<file path="config.mk">
export PLATFORM = ihp-sg13g2
export DESIGN_NAME = uart_rx_fifo_flat
export DESIGN_NICKNAME = d
export VERILOG_FILES = /design/src/rtl/uart_pkg.sv /design/src/rtl/uart_rx_fifo_if.sv /design/src/rtl/uart_fifo_mem.sv /design/src/rtl/uart_rx_fifo.sv /design/src/flat_wrapper.sv
export SDC_FILE = /design/constraint.sdc
export NUM_CORES = 1
export LEC_CHECK = 0
export ABC_AREA = 0
export CAP_MARGIN = 40
export CORE_ASPECT_RATIO = 0.7
export CORE_MARGIN = 24
export CORE_UTILIZATION = 45
export CTS_BUF_LIST = sg13g2_buf_8
export DETAILED_ROUTE_END_ITERATION = 8
export DONT_BUFFER_PORTS = 1
export HOLD_SLACK_MARGIN = 0.03
export PLACE_DENSITY = 0.69
export SKIP_LAST_GASP = 1
export SLEW_MARGIN = 25
export SYNTH_ARGS = -nofsm -noshare
export SYNTH_HDL_FRONTEND = slang
export SYNTH_SLANG_ARGS = --single-unit
</file>
<file path="constraint.sdc">
create_clock -name i_Clk -period 3.4 [get_ports i_Clk]
set_input_delay 0.34 -clock i_Clk [delete_from_list [all_inputs] [get_ports i_Clk]]
set_output_delay 0.34 -clock i_Clk [all_outputs]
set_load 0.01 [all_outputs]
</file>
<file path="src/rtl/uart_pkg.sv">
// Shared UART constants plus a constant-function log2 used to size FIFO pointers.
package uart_pkg;

  localparam int UART_DATA_W                = 8;
  localparam int UART_RX_FIFO_DEPTH_DEFAULT = 16;

  // Ceiling log2, evaluated at elaboration time.
  function automatic int uart_clog2(input int value);
    int w;
    w = 0;
    for (int i = 0; i < 31; i++) begin
      if ((1 << i) < value) w = i + 1;
    end
    return w;
  endfunction

endpackage

</file>
<file path="src/rtl/uart_rx_fifo_if.sv">
// Handshake bundle between the UART receiver/consumer (master) and the RX FIFO (slave).
// Carries o_Level_IRQ only when UART_RX_FIFO_LEVEL_IRQ_EN is defined.
interface uart_rx_fifo_if #(
  parameter int DATA_W = 8,
  parameter int ADDR_W = 4
);

  logic [DATA_W-1:0] i_RX_Byte;
  logic              i_RX_Valid;
  logic              i_Ready;
  logic              i_Overrun_Clr;
  logic [DATA_W-1:0] o_Data;
  logic              o_Valid;
  logic [ADDR_W:0]   o_Count;
  logic              o_Empty;
  logic              o_Full;
  logic              o_Overrun;
`ifdef UART_RX_FIFO_LEVEL_IRQ_EN
  logic              o_Level_IRQ;
`endif

  modport master (
    output i_RX_Byte, i_RX_Valid, i_Ready, i_Overrun_Clr,
    input  o_Data, o_Valid, o_Count, o_Empty, o_Full, o_Overrun
`ifdef UART_RX_FIFO_LEVEL_IRQ_EN
    , input o_Level_IRQ
`endif
  );

  modport slave (
    input  i_RX_Byte, i_RX_Valid, i_Ready, i_Overrun_Clr,
    output o_Data, o_Valid, o_Count, o_Empty, o_Full, o_Overrun
`ifdef UART_RX_FIFO_LEVEL_IRQ_EN
    , output o_Level_IRQ
`endif
  );

endinterface

</file>
<file path="src/rtl/uart_fifo_mem.sv">
// DEPTH x DATA_W register array: one synchronous write port, one asynchronous read port.
module uart_fifo_mem #(
  parameter int DEPTH  = 16,
  parameter int ADDR_W = 4,
  parameter int DATA_W = 8
) (
  input  logic              clk,
  input  logic              we,
  input  logic [ADDR_W-1:0] waddr,
  input  logic [DATA_W-1:0] wdata,
  input  logic [ADDR_W-1:0] raddr,
  output logic [DATA_W-1:0] rdata
);

  logic [DATA_W-1:0] mem [DEPTH];

  // Storage is intentionally unreset; readers gate the output with the valid flag.
  always_ff @(posedge clk) begin
    if (we) mem[waddr] <= wdata;
  end

  assign rdata = mem[raddr];

endmodule

</file>
<file path="src/rtl/uart_rx_fifo.sv">
// UART RX byte buffer: edge-detected capture into a FWFT FIFO, 1-cycle push-to-valid, valid/ready pop.
// Drops bytes when full (sticky overrun); optional level IRQ under UART_RX_FIFO_LEVEL_IRQ_EN.
module uart_rx_fifo
  import uart_pkg::*;
#(
  parameter int DEPTH  = UART_RX_FIFO_DEPTH_DEFAULT,
  parameter int ADDR_W = uart_clog2(DEPTH),
  parameter int DATA_W = UART_DATA_W
`ifdef UART_RX_FIFO_LEVEL_IRQ_EN
  , parameter int THRESHOLD = DEPTH / 2
`endif
) (
  input logic            i_Clk,
  input logic            i_Rst,
  uart_rx_fifo_if.slave  bus
);

  localparam logic [ADDR_W:0] FULL_CNT = (ADDR_W + 1)'(DEPTH);

  logic [ADDR_W-1:0] rd_ptr;
  logic [ADDR_W-1:0] wr_ptr;
  logic [ADDR_W:0]   count;
  logic              r_Valid_d;
  logic              overrun;
  logic [DATA_W-1:0] head;

  logic valid;
  logic full;
  logic w_Push;
  logic w_Pop;
  logic wr_en;
  logic drop;

  assign valid  = (count != '0);
  assign full   = (count == FULL_CNT);
  assign w_Push = bus.i_RX_Valid & ~r_Valid_d;
  assign w_Pop  = valid & bus.i_Ready;

  // A full FIFO still takes a byte when the head leaves in the same cycle.
  assign wr_en = w_Push & (~full | w_Pop);
  assign drop  = w_Push & full & ~w_Pop;

  always_ff @(posedge i_Clk or posedge i_Rst) begin
    if (i_Rst) begin
      rd_ptr    <= '0;
      wr_ptr    <= '0;
      count     <= '0;
      r_Valid_d <= 1'b0;
      overrun   <= 1'b0;
    end else begin
      r_Valid_d <= bus.i_RX_Valid;
      if (wr_en) wr_ptr <= wr_ptr + 1'b1;
      if (w_Pop) rd_ptr <= rd_ptr + 1'b1;
      case ({wr_en, w_Pop})
        2'b10:   count <= count + 1'b1;
        2'b01:   count <= count - 1'b1;
        default: count <= count;
      endcase
      if (drop)                   overrun <= 1'b1;
      else if (bus.i_Overrun_Clr) overrun <= 1'b0;
    end
  end

  uart_fifo_mem #(
    .DEPTH  (DEPTH),
    .ADDR_W (ADDR_W),
    .DATA_W (DATA_W)
  ) u_mem (
    .clk   (i_Clk),
    .we    (wr_en),
    .waddr (wr_ptr),
    .wdata (bus.i_RX_Byte),
    .raddr (rd_ptr),
    .rdata (head)
  );

  assign bus.o_Data    = valid ? head : '0;
  assign bus.o_Valid   = valid;
  assign bus.o_Count   = count;
  assign bus.o_Empty   = ~valid;
  assign bus.o_Full    = full;
  assign bus.o_Overrun = overrun;

`ifdef UART_RX_FIFO_LEVEL_IRQ_EN
  localparam logic [ADDR_W:0] THR_CNT = (ADDR_W + 1)'(THRESHOLD);

  logic level_irq;

  always_ff @(posedge i_Clk or posedge i_Rst) begin
    if (i_Rst) level_irq <= 1'b0;
    else       level_irq <= (count >= THR_CNT);
  end

  assign bus.o_Level_IRQ = level_irq;
`endif

endmodule

</file>
<file path="src/flat_wrapper.sv">
// flat-port wrapper written by rule: the top's interface ports become plain ports
module uart_rx_fifo_flat import uart_pkg::*;
#(
  parameter int DEPTH  = UART_RX_FIFO_DEPTH_DEFAULT,
  parameter int ADDR_W = uart_clog2(DEPTH),
  parameter int DATA_W = UART_DATA_W

)
  (i_Clk, i_Rst, bus_i_RX_Byte, bus_i_RX_Valid, bus_i_Ready, bus_i_Overrun_Clr, bus_o_Data, bus_o_Valid, bus_o_Count, bus_o_Empty, bus_o_Full, bus_o_Overrun);
  uart_rx_fifo_if #(.DATA_W(DATA_W), .ADDR_W(ADDR_W)) bus_i ();
  input logic i_Clk;
  input logic i_Rst;
  input wire logic [$bits(bus_i.i_RX_Byte)-1:0] bus_i_RX_Byte;
  input wire logic [$bits(bus_i.i_RX_Valid)-1:0] bus_i_RX_Valid;
  input wire logic [$bits(bus_i.i_Ready)-1:0] bus_i_Ready;
  input wire logic [$bits(bus_i.i_Overrun_Clr)-1:0] bus_i_Overrun_Clr;
  output wire logic [$bits(bus_i.o_Data)-1:0] bus_o_Data;
  output wire logic [$bits(bus_i.o_Valid)-1:0] bus_o_Valid;
  output wire logic [$bits(bus_i.o_Count)-1:0] bus_o_Count;
  output wire logic [$bits(bus_i.o_Empty)-1:0] bus_o_Empty;
  output wire logic [$bits(bus_i.o_Full)-1:0] bus_o_Full;
  output wire logic [$bits(bus_i.o_Overrun)-1:0] bus_o_Overrun;
  assign bus_i.i_RX_Byte = bus_i_RX_Byte;
  assign bus_i.i_RX_Valid = bus_i_RX_Valid;
  assign bus_i.i_Ready = bus_i_Ready;
  assign bus_i.i_Overrun_Clr = bus_i_Overrun_Clr;
  assign bus_o_Data = bus_i.o_Data;
  assign bus_o_Valid = bus_i.o_Valid;
  assign bus_o_Count = bus_i.o_Count;
  assign bus_o_Empty = bus_i.o_Empty;
  assign bus_o_Full = bus_i.o_Full;
  assign bus_o_Overrun = bus_i.o_Overrun;
  uart_rx_fifo #(.DEPTH(DEPTH), .ADDR_W(ADDR_W), .DATA_W(DATA_W)) u_core (.i_Clk(i_Clk), .i_Rst(i_Rst), .bus(bus_i));
endmodule
</file>
-- Yosys cells after proc, flatten, opt, wreduce, memory -nomap -nowiden
Memories as Yosys holds them, arrays and structs flattened.
Cells that the tools add are included.
- register bits after elaboration: 15
- RAM bits: 128
- bits of input ports: 13
- output and inout bits: 17
- logic and storage cells: 32
- memories: 1
- memory list (name ; depth ; bits a word ; read ports ; clocked after Yosys merged registers in ; write ports ; RTL line ; source):
    u_core.u_mem.mem ; 16 ; 8 ; 1 ; 0 ; 1 ; uart_fifo_mem.sv:15 ; logic [DATA_W-1:0] mem [DEPTH];
- add/sub/neg operators: 4
- equal/unequal tests: 3
- muxes and demuxes: 6
- bitwise gates (word level): 10
- reductions and logical operators: 3
- operator list (cell ; count):
    case mux 5 bit (2 select lines) ; 1
    adder 4 x 1 -> 4 bit (second input constant) ; 2
    two-way mux 8 bit ; 1
    adder 5 x 1 -> 5 bit (second input constant) ; 1
    AND 1 bit ; 5
    == test 5 bit (second input constant) ; 1
    nonzero test 5 bit ; 1
    subtractor 5 x 1 -> 5 bit (second input constant) ; 1
    two-way mux 1 bit ; 4
    inverter 1 bit ; 4
    nonzero test 2 bit ; 2
    == test 2 x 1 -> 1 bit (second input constant) ; 1
    == test 2 bit (second input constant) ; 1
    bitwise OR 1 bit ; 1

-- Logic depth before layout (Yosys ltp)
Gate-level depths: netlist (run 1).
- depth after elaboration: 6
- gate-level depth with buffers: 7
- gate-level depth less buffers: 4

-- Cells and area by module
Synthesis (run 1) repeated with hierarchy kept, for this count alone.
- cell total of the unflattened synthesis: 470
- area, all modules: 12380.8 µm²
- by module, submodules not included (module ; instances ; cells an instance ; area an instance (µm²) ; seq. area each (µm²)):
    uart_fifo_mem ; 1 ; 386 ; 10922.1 ; 6270.6
    uart_rx_fifo ; 1 ; 84 ; 1458.7 ; 734.8

-- Worst setup path after synthesis (run 1)
No wires, ideal clock.
- kind: register to output
- start point: register u_core.rd_ptr[0]
- end point: output port bus_o_Data[1]
- data arrival time: 1.190 ns
- data required time: 3.060 ns
- path slack: 1.870 ns
- cell stages (with the launch flop): 7
- buffers on the path: 3
- cells stage by stage: dfrbpq_1 buf_2 buf_2 buf_4 mux4_1 a22oi_1 o21ai_1
- cells in the longest elaborated chain, start to end: 2
- ends and longest elaborated chain (item ; RTL line ; source):
    from (decl) ; uart_rx_fifo.sv:20 ; logic [ADDR_W-1:0] rd_ptr;
    from (signal assigned) ; uart_rx_fifo.sv:53 ; if (w_Pop) rd_ptr <= rd_ptr + 1'b1;
    memory (16 x 8 bit) ; -- ;
    two-way mux 8 bit ; uart_rx_fifo.sv:77 ; assign bus.o_Data = valid ? head : '0;
    to (decl) ; flat_wrapper.sv:17 ; output wire logic [$bits(bus_i.o_Data)-1:0] bus_o_Data;
Every way passes these cells.

-- Final worst setup path (run 1)
- start point: register u_core.count[2] (netlist: u_core.bus.o_Count[2])
- end point: output port bus_o_Data[7]
- cells in the longest elaborated chain, start to end: 2
- ends and longest elaborated chain (item ; RTL line ; source):
    from (decl) ; uart_rx_fifo.sv:22 ; logic [ADDR_W:0] count;
    from (signal assigned) ; uart_rx_fifo.sv:55 ; 2'b10: count <= count + 1'b1;
    from (signal assigned) ; uart_rx_fifo.sv:56 ; 2'b01: count <= count - 1'b1;
    from (signal assigned) ; uart_rx_fifo.sv:57 ; default: count <= count;
    nonzero test 5 bit ; uart_rx_fifo.sv:34 ; assign valid = (count != '0);
    via bus_o_Valid ; flat_wrapper.sv:18 ; output wire logic [$bits(bus_i.o_Valid)-1:0] bus_o_Valid;
    two-way mux 8 bit ; uart_rx_fifo.sv:77 ;
The timed path passes the listed nets, and every way through them passes these cells.

==> results.json, run 1 <==
{
  "synthToLayoutAreaGrowth_pct": 15.3,
  "worstSkewPairLatency_ns": 0.30,
  "drt_iter0_markers": 192,
  "finish.cell_count_without_fillers": 632,
  "sw_frac_of_total": 0.217,
  "num_vias": 3943,
  "power.sequential.fraction": 0.530,
  "initial_utilization": 0.469,
  "post-synth-top-area-cell": "dfrbpq_1",
  "drt-total-wl_um": 20800,
  "die-height_um": 186,
  "design.die.area_mm2": 0.0454,
  "overall_die_width_um": 245,
  "final_layout_size_suffix_gt1_frac": 0.0807,
  "worst_setup_path_type": "reg -> out",
  "worstSetupEndpointType": "output port",
  "number_of_buffers_inserted_by_hold_repair_at_cts": 0,
  "buffer_ports.inserted": 0,
  "outcome": "finished with violations",
  "syn-cell-area_mm2": 0.0122,
  "postRouteAntennaNets": 0,
  "min_path_type": "in -> reg",
  "post-dp-hpwl_um": 14500,
  "hold_slack_ns": 0.129,
  "worst_clock_skew_ns": 0.00972,
  "routability_congestion_estimate": 0.474,
  "cts-root-to-sink-buffers": 3,
  "switching_power_mw": 1.47,
  "worstPathRequired_ns": 3.06,
  "grt_overflow": 0,
  "clock_tree.htree_level_count": 5,
  "synth.yosys.seq_area_share": 0.575,
  "power_density_mw_per_mm2": 482,
  "placedCellCount": 567,
  "peakVddDrop_mv": 5.28,
  "grt_usage": 0.0628,
  "final_max_slew_viol_count": 0,
  "grt_setup_unrepaired": "no",
  "diodes": 0,
  "layout_min_cycle_time_ns": 2.12,
  "synth_cells": 472,
  "clk_pin_slew_worst_paths_ns": 0.03,
  "drt_via_density": 6.24,
  "critical_path.max_fanout": 8,
  "core_area_mm2": 0.0260,
  "drt_first_pass_iters": 4,
  "p_int_mw": 5.31,
  "clock.fmax_ghz": 0.471,
  "cts_root_buffer": "buf_8",
  "clock_power_share": 0.239,
  "post-layout-total-power_mw": 6.78,
  "drc_errors": 0,
  "setup.worst_path.start_class": "register",
  "per_cell_routed_wire_length_um": 32.9,
  "timing.reg2reg.setup_slack_ns": 1.73,
  "fanout_violations": 1,
  "top_area_cells_in_the_synthesized_netlist": "dfrbpq_1, mux2_1, mux4_1",
  "synthesis.area_per_instance_um2": 25.8,
  "grt_first_pass_wirelength_um": 32000,
  "initial_antenna_violation_count": 0,
  "arrival_ns": 1.78,
  "drv.max_cap_violation_count": 0,
  "route.layer.metal2.wl_um": 10400,
  "violations": "max-fanout violations",
  "final_total_negative_setup_slack_ns": 0,
  "final_min_period_over_clock_period": 0.624,
  "io-pin-count": 30,
  "netlist-cell-type-count": 30,
  "synth.yosys.warnings": 1,
  "post-route-util": 0.541,
  "total_leakage_power_nw": 836,
  "yosys-top-cells-count": "dfrbpq_1, mux2_1, mux4_1",
  "detailroute.wirelength.metal3_um": 10100,
  "cts.repair_timing.setup_buffer_count": 0,
  "finalNetCount": 632,
  "quantity_of_gates_resized_following_cts": 0,
  "synth-seq-cells": 143,
  "tritoncts": "built",
  "num_tap_cells": 0,
  "final-setup-viol-count": 0,
  "metal4_wirelength_um": 281,
  "max_slew_margin": 0.665,
  "grt_pass1_vias": 4280,
  "max_slew.worst_pin.slew_ns": 0.840,
  "synthFlopType": "dfrbpq_1",
  "final-hold-violation-count": 0,
  "power_frac_comb": 0.231,
  "yosysTopAreaCellShare": 0.575,
  "num_rows": 35,
  "synth_most_common_cell": "dfrbpq_1",
  "total_clock_buffers_created_by_cts": 49,
  "clk_sink_count": 143,
  "grt_max_degree": 17
}
[area by class of cell]
| type | count | area [um^2] |
|---|---|---|
| Tie cell | 128 | 929 |
| Inverter | 7 | 38.1 |
| Timing Repair Buffer | 21 | 161 |
| Sequential cell | 143 | 7010 |
| Fill cell | 1340 | 11900 |
| Multi-Input combinational cell | 269 | 4680 |
| Clock inverter | 15 | 81.6 |
| Clock buffer | 49 | 1160 |
[placed cells by master, fill, tap and decap left out, types with 2 or more instances in the layout]
cell,count
dfrbpq_1,143
mux2_1,130
tiehi,128
buf_8,49
mux4_1,32
inv_1,22
buf_1,20
nand3_1,16
nor2b_1,12
a21oi_1,12
o21ai_1,11
a22oi_1,10
nor2_1,7
xnor2_1,7
nand4_1,5
and3_1,4
xor2_1,3
nand2b_1,3
nand2_1,3
nor3_1,2
a21o_1,2
a221oi_1,2
and4_1,2
[worst max-delay path, stage by stage (launching register included)]
cell and delay (ns):
dfrbpq_1 0.26, nor4_2 0.32, nand2_1 0.34, nand2b_1 0.33
o21ai_1 0.24
[per-stage QoR]
| step | area [um^2] | setup WS, ns |
|---|---|---|
| after detailed placement | 12800 | 1.55 |
| after floorplan | 13100 | 1.87 |
| after CTS | 14000 | 1.21 |
| after global placement | 12800 | 1.58 |
| after global routing | 14100 | 1.03 |
| final | 14100 | 1.28 |
[sequential cells by signal, summed over array words and instances, names as in the netlist]
signal,count
u_core.bus.o_Overrun,1
u_core.wr_ptr,4
u_core.r_Valid_d,1
u_core.bus.o_Count,5
u_core.rd_ptr,4
u_core.u_mem.mem,128
[cells by family (layout without fill, tap and decap cells)]
| family | Yosys count | in the layout | share of synthesized area |
|---|---|---|---|
| AOI/OAI and AO/OA | 38 | 38 | 0.0317 |
| muxes | 162 | 162 | 0.294 |
| xor gates and xnor gates | 10 | 10 | 0.0119 |
| DFF | 143 | 143 | 0.575 |
| and+or+nand+nor | 59 | 59 | 0.0472 |
| other | 1 | 128 | 0.000595 |
| buffers and inverters | 59 | 92 | 0.0403 |
[layer usage]
| metal | GRT usage | part of all wire | up-vias |
|---|---|---|---|
| Metal1 | - | - | 2056 |
| Metal2 | 0.142 | 0.50 | 1835 |
| Metal3 | 0.111 | 0.49 | 50 |
| Metal4 | 0.000581 | 0.014 | 2 |
| Metal5 | 0 | 0.000048 | - |
[power by group through the flow]
stage | logic [mW] | clock network (mW) | registers, mW
3_5_place_dp | 1.56 | 0 | 3.62
4_1_cts | 1.57 | 1.63 | 3.61
3_3_place_gp | 1.53 | 0 | 3.60
2_1_floorplan | 1.35 | 0 | 3.48
5_1_grt | 1.69 | 1.71 | 3.67
6_report | 1.56 | 1.62 | 3.60
[worst paths after layout]
path,from,end,cells after the start
max in group asynchronous,i_Rst,u_core.wr_ptr[2],2
min,bus_i_Overrun_Clr,u_core.bus.o_Overrun,1
min in group asynchronous,i_Rst,u_core.r_Valid_d,1
max,u_core.bus.o_Count[2],bus_o_Data[7],4
min reg2reg,u_core.rd_ptr[3],u_core.rd_ptr[3],1
max reg2reg,u_core.bus.o_Count[4],u_core.u_mem.mem[10][7],5
Note: power is estimated with default switching activity, not from simulation.
==> inputs of run 2 (changes only) <==
ABC_AREA = 1   (was 0)
clock period = 2 ns   (was 3.4 ns; I/O delays follow)
==> run 2 against run 1 <==
Net effect: the run still ends with max-fanout violations unresolved; clock power increased by 70%; largest cell class unchanged; largest power group unchanged; via count increased by 44%; hold slack got worse by 0.066 ns.
==> results.json, run 2 <==
{
  "outcome": "finished with violations",
  "violations": "max-fanout violations",
  "yosysTopAreaCellShare": 0.559,
  "max_reg_flops": 128,
  "clk_pin_slew_worst_paths_ns": 0.03,
  "per_cell_routed_wire_length_um": 25.1,
  "critical_path.cell_chain": "inv_1 -> buf_1 -> buf_1 -> buf_1 -> nand3_1 -> nand3_1 -> nand3_1 -> a21oi_1",
  "area.sequential_mm2": 0.00701,
  "grt_max_degree": 17,
  "synthesis.area_per_instance_um2": 16.6,
  "overall_die_width_um": 247,
  "grt_util_metal3": 0.129,
  "grt_usage": 0.0709,
  "final_min_period_over_clock_period": 0.944,
  "multi_input_gate_area_mm2": 0.00480,
  "diodes": 0,
  "clock_tree.htree_level_count": 5,
  "total_clock_buffers_created_by_cts": 49,
  "grt_setup_unrepaired": "no",
  "r2r_start": "u_core.bus.o_Count[0]",
  "syn-cell-area_mm2": 0.0125,
  "core_area_mm2": 0.0271,
  "synthFlopType": "dfrbpq_1",
  "cts_root_buffer": "buf_8",
  "metal4_wirelength_um": 623,
  "worst_clock_skew_ns": 0.00636,
  "setup.worst_path.start_class": "register",
  "top_register": "u_core.u_mem.mem",
  "synth_cells": 756,
  "synth-seq-cells": 143,
  "worstSetupEndpointType": "output port",
  "worstPathRequired_ns": 1.80,
  "buffer_ports.inserted": 0,
  "timing.critical_path.slowest_cell_delay_ns": 0.23,
  "max_slew.worst_pin.slew_ns": 0.319,
  "post-dp-hpwl_um": 18800,
  "drt-total-wl_um": 24700,
  "grt_pass1_vias": 5899,
  "num_tap_cells": 0,
  "max_slew_margin": 0.873,
  "grtUsagemetal2": 0.156,
  "mostFrequentLayoutCell": "dfrbpq_1",
  "finalNetCount": 987,
  "num_vias": 5676,
  "power_density_mw_per_mm2": 785,
  "layout_min_cycle_time_ns": 1.89,
  "final_max_slew_viol_count": 0,
  "grt_first_pass_wirelength_um": 38700,
  "initial_antenna_violation_count": 0,
  "critical_path.max_fanout": 8,
  "drv.max_cap_violation_count": 0,
  "route.layer.metal2.wl_um": 11900,
  "clk_sink_count": 143,
  "grt_overflow": 0,
  "drc_errors": 0,
  "cts-root-to-sink-buffers": 3,
  "synth.yosys.warnings": 1,
  "gr-max-usage-layer": "Metal2",
  "final-hold-violation-count": 0,
  "total_leakage_power_nw": 848,
  "fanout_violations": 1,
  "synth_most_common_cell": "dfrbpq_1",
  "io-pin-count": 30,
  "final_layout_size_suffix_gt1_frac": 0.100,
  "worstSkewPairLatency_ns": 0.30,
  "fill_cells": 1502,
  "min_path_type": "in -> reg",
  "detailroute.wirelength.metal3_um": 12200,
  "routability_congestion_estimate": 0.470,
  "mostFrequentLayoutCells": "dfrbpq_1, nand2_1, o21ai_1, tiehi, nand3_1",
  "cts.repair_timing.setup_buffer_count": 0,
  "netlist-cell-type-count": 23,
  "final_total_negative_setup_slack_ns": 0,
  "min-delay-start": "bus_i_Ready",
  "drt_first_pass_iters": 5,
  "worst_setup_path_type": "reg -> out",
  "post-synth-top-area-cell": "dfrbpq_1",
  "final-setup-viol-count": 0,
  "drt_via_density": 5.75,
  "initial_utilization": 0.462,
  "arrival_ns": 1.69,
  "top_area_cells_in_the_synthesized_netlist": "dfrbpq_1, o21ai_1, nand2_1",
  "tritoncts": "built",
  "timing.critical_path.slowest_stage_cell": "a21oi_1",
  "peakVddDrop_mv": 18.4,
  "crit_path_start": "u_core.rd_ptr[1]",
  "synthToLayoutAreaGrowth_pct": 18.2,
  "synth.yosys.seq_area_share": 0.559,
  "hold_slack_ns": 0.0622,
  "clock.fmax_ghz": 0.530,
  "num_rows": 36,
  "die-height_um": 188,
  "yosys-top-cells-count": "dfrbpq_1, nand2_1, o21ai_1",
  "global_route.usage.metal4": 0,
  "drt_iter0_markers": 260,
  "design.die.area_mm2": 0.0464,
  "postRouteAntennaNets": 0
}
==> run 2: final cells by class <==
cell class / instances / share of cell area
sequential: 143 / 0.473
multi-input combinational: 536 / 0.324
clock buffer: 49 / 0.0780
tie: 128 / 0.0627
timing repair buffer: 89 / 0.0468
inverter: 27 / 0.00992
clock inverter: 15 / 0.00551
==> run 2: logic make-up (layout without fill, tap and decap cells) <==
group           after synthesis  in the layout  share of synthesized area
flops                       143            143                      0.559
other cells                   1            128                   0.000579
compound gates              177            177                      0.131
xor+xnor                      9              9                     0.0104
simple gates                350            350                      0.242
buf+inv                      76            180                     0.0574
==> run 2: routing by layer <==
layer   vias up  share of wire
Metal4        0          0.025
Metal2     2596           0.48
Metal5        -              0
Metal3      102           0.49
Metal1     2978              -
==> run 2: worst paths after layout <==
| check | end | slack (ns) | cells past startpoint |
|---|---|---|---|
| worst max-delay path | bus_o_Data[5] | 0.11 | 8 |
| worst min-delay path | u_core.bus.o_Overrun | 0.06 | 2 |
| worst max register to register | u_core.bus.o_Count[3] | 0.52 | 10 |
| worst min register to register | u_core.u_mem.mem[1][5] | 0.29 | 2 |
| max in group asynchronous | u_core.rd_ptr[2] | 1.47 | 2 |
| min in group asynchronous | u_core.bus.o_Count[4] | 0.23 | 1 |
==> run 2: critical path: cells and delay by family, from the launching register on <==
kind / cells / cell delay [ns]
buffers and inverters: 4 / 0.67
AOI/OAI and AO/OA: 1 / 0.23
and+or+nand+nor: 3 / 0.30
DFF: 1 / 0.18
==> run 2: what timing repair did <==
| action | CTS | global route |
|---|---|---|
| setup endpoints to repair | 0 | 8 |
| gates resized for setup | 0 | 2 |
| hold buffers | 3 | 0 |
| hold endpoints to repair | 3 | 0 |
==> run 2: stage by stage <==
stage / std cells / area (um^2) / utilization / total power [mW] / setup slack [ns]
6_report: 987 / 14800 / 0.546 / 11.6 / 0.112
5_1_grt: 987 / 14800 / 0.546 / 12.2 / 0.00180
4_1_cts: 987 / 14800 / 0.546 / 11.6 / 0.0513
3_5_place_dp: 920 / 13500 / 0.499 / 8.85 / 0.374
3_3_place_gp: 920 / 13500 / 0.499 / 8.77 / 0.481
2_1_floorplan: 883 / 13500 / - / 7.97 / 0.806
==> run 2: where the power goes <==
group | internal (mW) | switching (mW)
clock network | 1.81 | 0.945
logic | 1.11 | 1.67
registers | 5.57 | 0.514
==> inputs of run 3 (changes only) <==
ABC_AREA = unset   (was 1)
==> run 3 against run 2 <==
Net effect: the flow still finishes with violations (max-fanout violations); via count shrank 28%; critical path depth fell by 3; clock-buffer cell count unchanged; final area decreased by 1.8%; utilization rose by 1.4 points; die area fell by 2.1%; hold slack got worse by 0.031 ns; sequential share of layout area is 0.86 points higher; combinational power barely moved; register-to-register slack worse by 0.28 ns; clock power about the same; critical path type unchanged; largest power group unchanged; highest routed layer unchanged.
==> results.json, run 3 (synthesized netlist as in run 1, its figures left out) <==
{
  "design.die.area_mm2": 0.0454,
  "io-pin-count": 30,
  "mostFrequentLayoutCells": "dfrbpq_1, mux2_1, tiehi, buf_8, mux4_1",
  "grt_usage": 0.0664,
  "final_total_negative_setup_slack_ns": 0,
  "power_density_mw_per_mm2": 801,
  "fanout_violations": 1,
  "timing.critical_path.buf_inv": 1,
  "total_leakage_power_nw": 821,
  "core_area_mm2": 0.0260,
  "violations": "max-fanout violations",
  "critical_path.max_fanout": 8,
  "tritoncts": "built",
  "clk_sink_count": 143,
  "mostFrequentLayoutCell": "dfrbpq_1",
  "worst_setup_path_type": "reg -> out",
  "grt_overflow": 0,
  "num_rows": 35,
  "drt-total-wl_um": 22800,
  "worstSetupEndpointType": "output port",
  "setup.worst_path.start_class": "register",
  "timing.critical_path.slowest_stage_cell": "a21oi_1",
  "grt_max_degree": 17,
  "worstPathRequired_ns": 1.80,
  "overall_die_width_um": 245,
  "final-setup-viol-count": 0,
  "min_path_type": "in -> reg",
  "postRouteAntennaNets": 0,
  "worstSkewPairLatency_ns": 0.30,
  "post-dp-hpwl_um": 14900,
  "cts_root_buffer": "buf_8",
  "final_layout_size_suffix_gt1_frac": 0.0825,
  "drt_via_density": 6.16,
  "cts-root-to-sink-buffers": 3,
  "buffer_ports.inserted": 0,
  "clock_tree.htree_level_count": 5,
  "initial_antenna_violation_count": 0,
  "final_max_slew_viol_count": 0,
  "max_slew_margin": 0.688,
  "critPathTopFamily": "compound AO/OA/AOI/OAI gates",
  "per_cell_routed_wire_length_um": 34.2,
  "clock.fmax_ghz": 0.536,
  "place_area_mm2": 0.0129,
  "drt_first_pass_iters": 4,
  "place_ws_ns": 0.123,
  "post-route-util": 0.560,
  "num_vias": 4108,
  "peakVddDrop_mv": 12.0,
  "setup_slack_ns": 0.135,
  "finalNetCount": 667,
  "top_register": "u_core.u_mem.mem",
  "grt_first_pass_wirelength_um": 33700,
  "grt_pass1_vias": 4476,
  "final-hold-violation-count": 0,
  "timing.critical_path.slowest_cell_delay_ns": 0.41,
  "finish.instance_area_mm2": 0.0145,
  "routability_congestion_estimate": 0.477,
  "total_clock_buffers_created_by_cts": 49,
  "drc_errors": 0,
  "num_tap_cells": 0,
  "drv.max_cap_violation_count": 0,
  "max_reg_flops": 128,
  "arrival_ns": 1.66,
  "critical_path.cell_chain": "nor4_2 -> a21oi_1 -> buf_1 -> a22oi_1 -> o21ai_1",
  "synthToLayoutAreaGrowth_pct": 19.4,
  "initial_utilization": 0.469,
  "final_min_period_over_clock_period": 0.932,
  "outcome": "finished with violations",
  "max_slew.worst_pin.slew_ns": 0.783,
  "grt_setup_unrepaired": "yes",
  "layout_min_cycle_time_ns": 1.86,
  "diodes": 0,
  "clk_pin_slew_worst_paths_ns": 0.03,
  "drt_iter0_markers": 214,
  "die-height_um": 186,
  "post-layout-total-power_mw": 11.7,
  "worst_clock_skew_ns": 0.00557
}
run 3: changes by cell type in the layout (fill, tap and decap cells not counted), sizes merged, moves of 23 or more:
cell / previous run / this run
nand2: 176 / 3
nand3: 85 / 16
mux4: 0 / 32
nand2b: 69 / 3
buf: 135 / 79
o21ai: 132 / 11
mux2: 0 / 130
dlygate4sd3: 3 / 26
run 3: worst register-to-register path: stages, from the launching register on:
cell and delay, ns:
dfrbpq_1 0.28, nor4_2 0.13, a21oi_1 0.24, nand4_1 0.71, mux2_1 0.27
run 3: timing repair:
action / in CTS / in global routing
resized for setup: 0 / 0
setup buffers: 0 / 1
endpoints found under the hold margin: 17 / 26
hold buffers: 12 / 14
setup endpoints to repair: 0 / 4
run 3: metal layers:
layer | wire [um] | vias up | part of all wire | track usage
Metal4 | 404 | 0 | 0.018 | 0.00107
Metal2 | 11200 | 1919 | 0.49 | 0.150
Metal3 | 11200 | 64 | 0.49 | 0.118
Metal1 | - | 2125 | - | -
Metal5 | 0 | - | 0 | 0
run 3: through the flow:
step | hold WS [ns] | cells
after floorplan | 0.232 | 599
after global placement | 0.233 | 575
after detailed placement | 0.233 | 575
after CTS | 0.0307 | 651
after global routing | 0.0278 | 667
final | 0.0313 | 667
run 3: power by group:
group | total, mW | internal (mW) | switching (mW)
clock | 2.76 | 1.81 | 0.945
combinational | 2.77 | 1.65 | 1.12
sequential | 6.12 | 5.61 | 0.516
run 3: final timing paths:
check / end / startpoint / slack, ns / depth (start not counted)
min in group asynchronous: u_core.bus.o_Count[4] / i_Rst / 0.22 / 1
worst max register to register: u_core.u_mem.mem[7][6] / u_core.bus.o_Count[2] / 0.24 / 4
worst max-delay path: bus_o_Data[4] / u_core.bus.o_Count[2] / 0.14 / 5
worst min-delay path: u_core.u_mem.mem[4][4] / bus_i_RX_Byte[4] / 0.03 / 1
worst min register to register: u_core.rd_ptr[3] / u_core.rd_ptr[3] / 0.30 / 1
max in group asynchronous: u_core.wr_ptr[1] / i_Rst / 1.47 / 2
run 3: layout make-up:
class	instances	area (um^2)
Timing Repair Buffer	56	655
Tie cell	128	929
Sequential cell	143	7010
Clock inverter	15	81.6
Clock buffer	49	1160
Inverter	7	38.1
Multi-Input combinational cell	269	4680
Fill cell	1276	11400
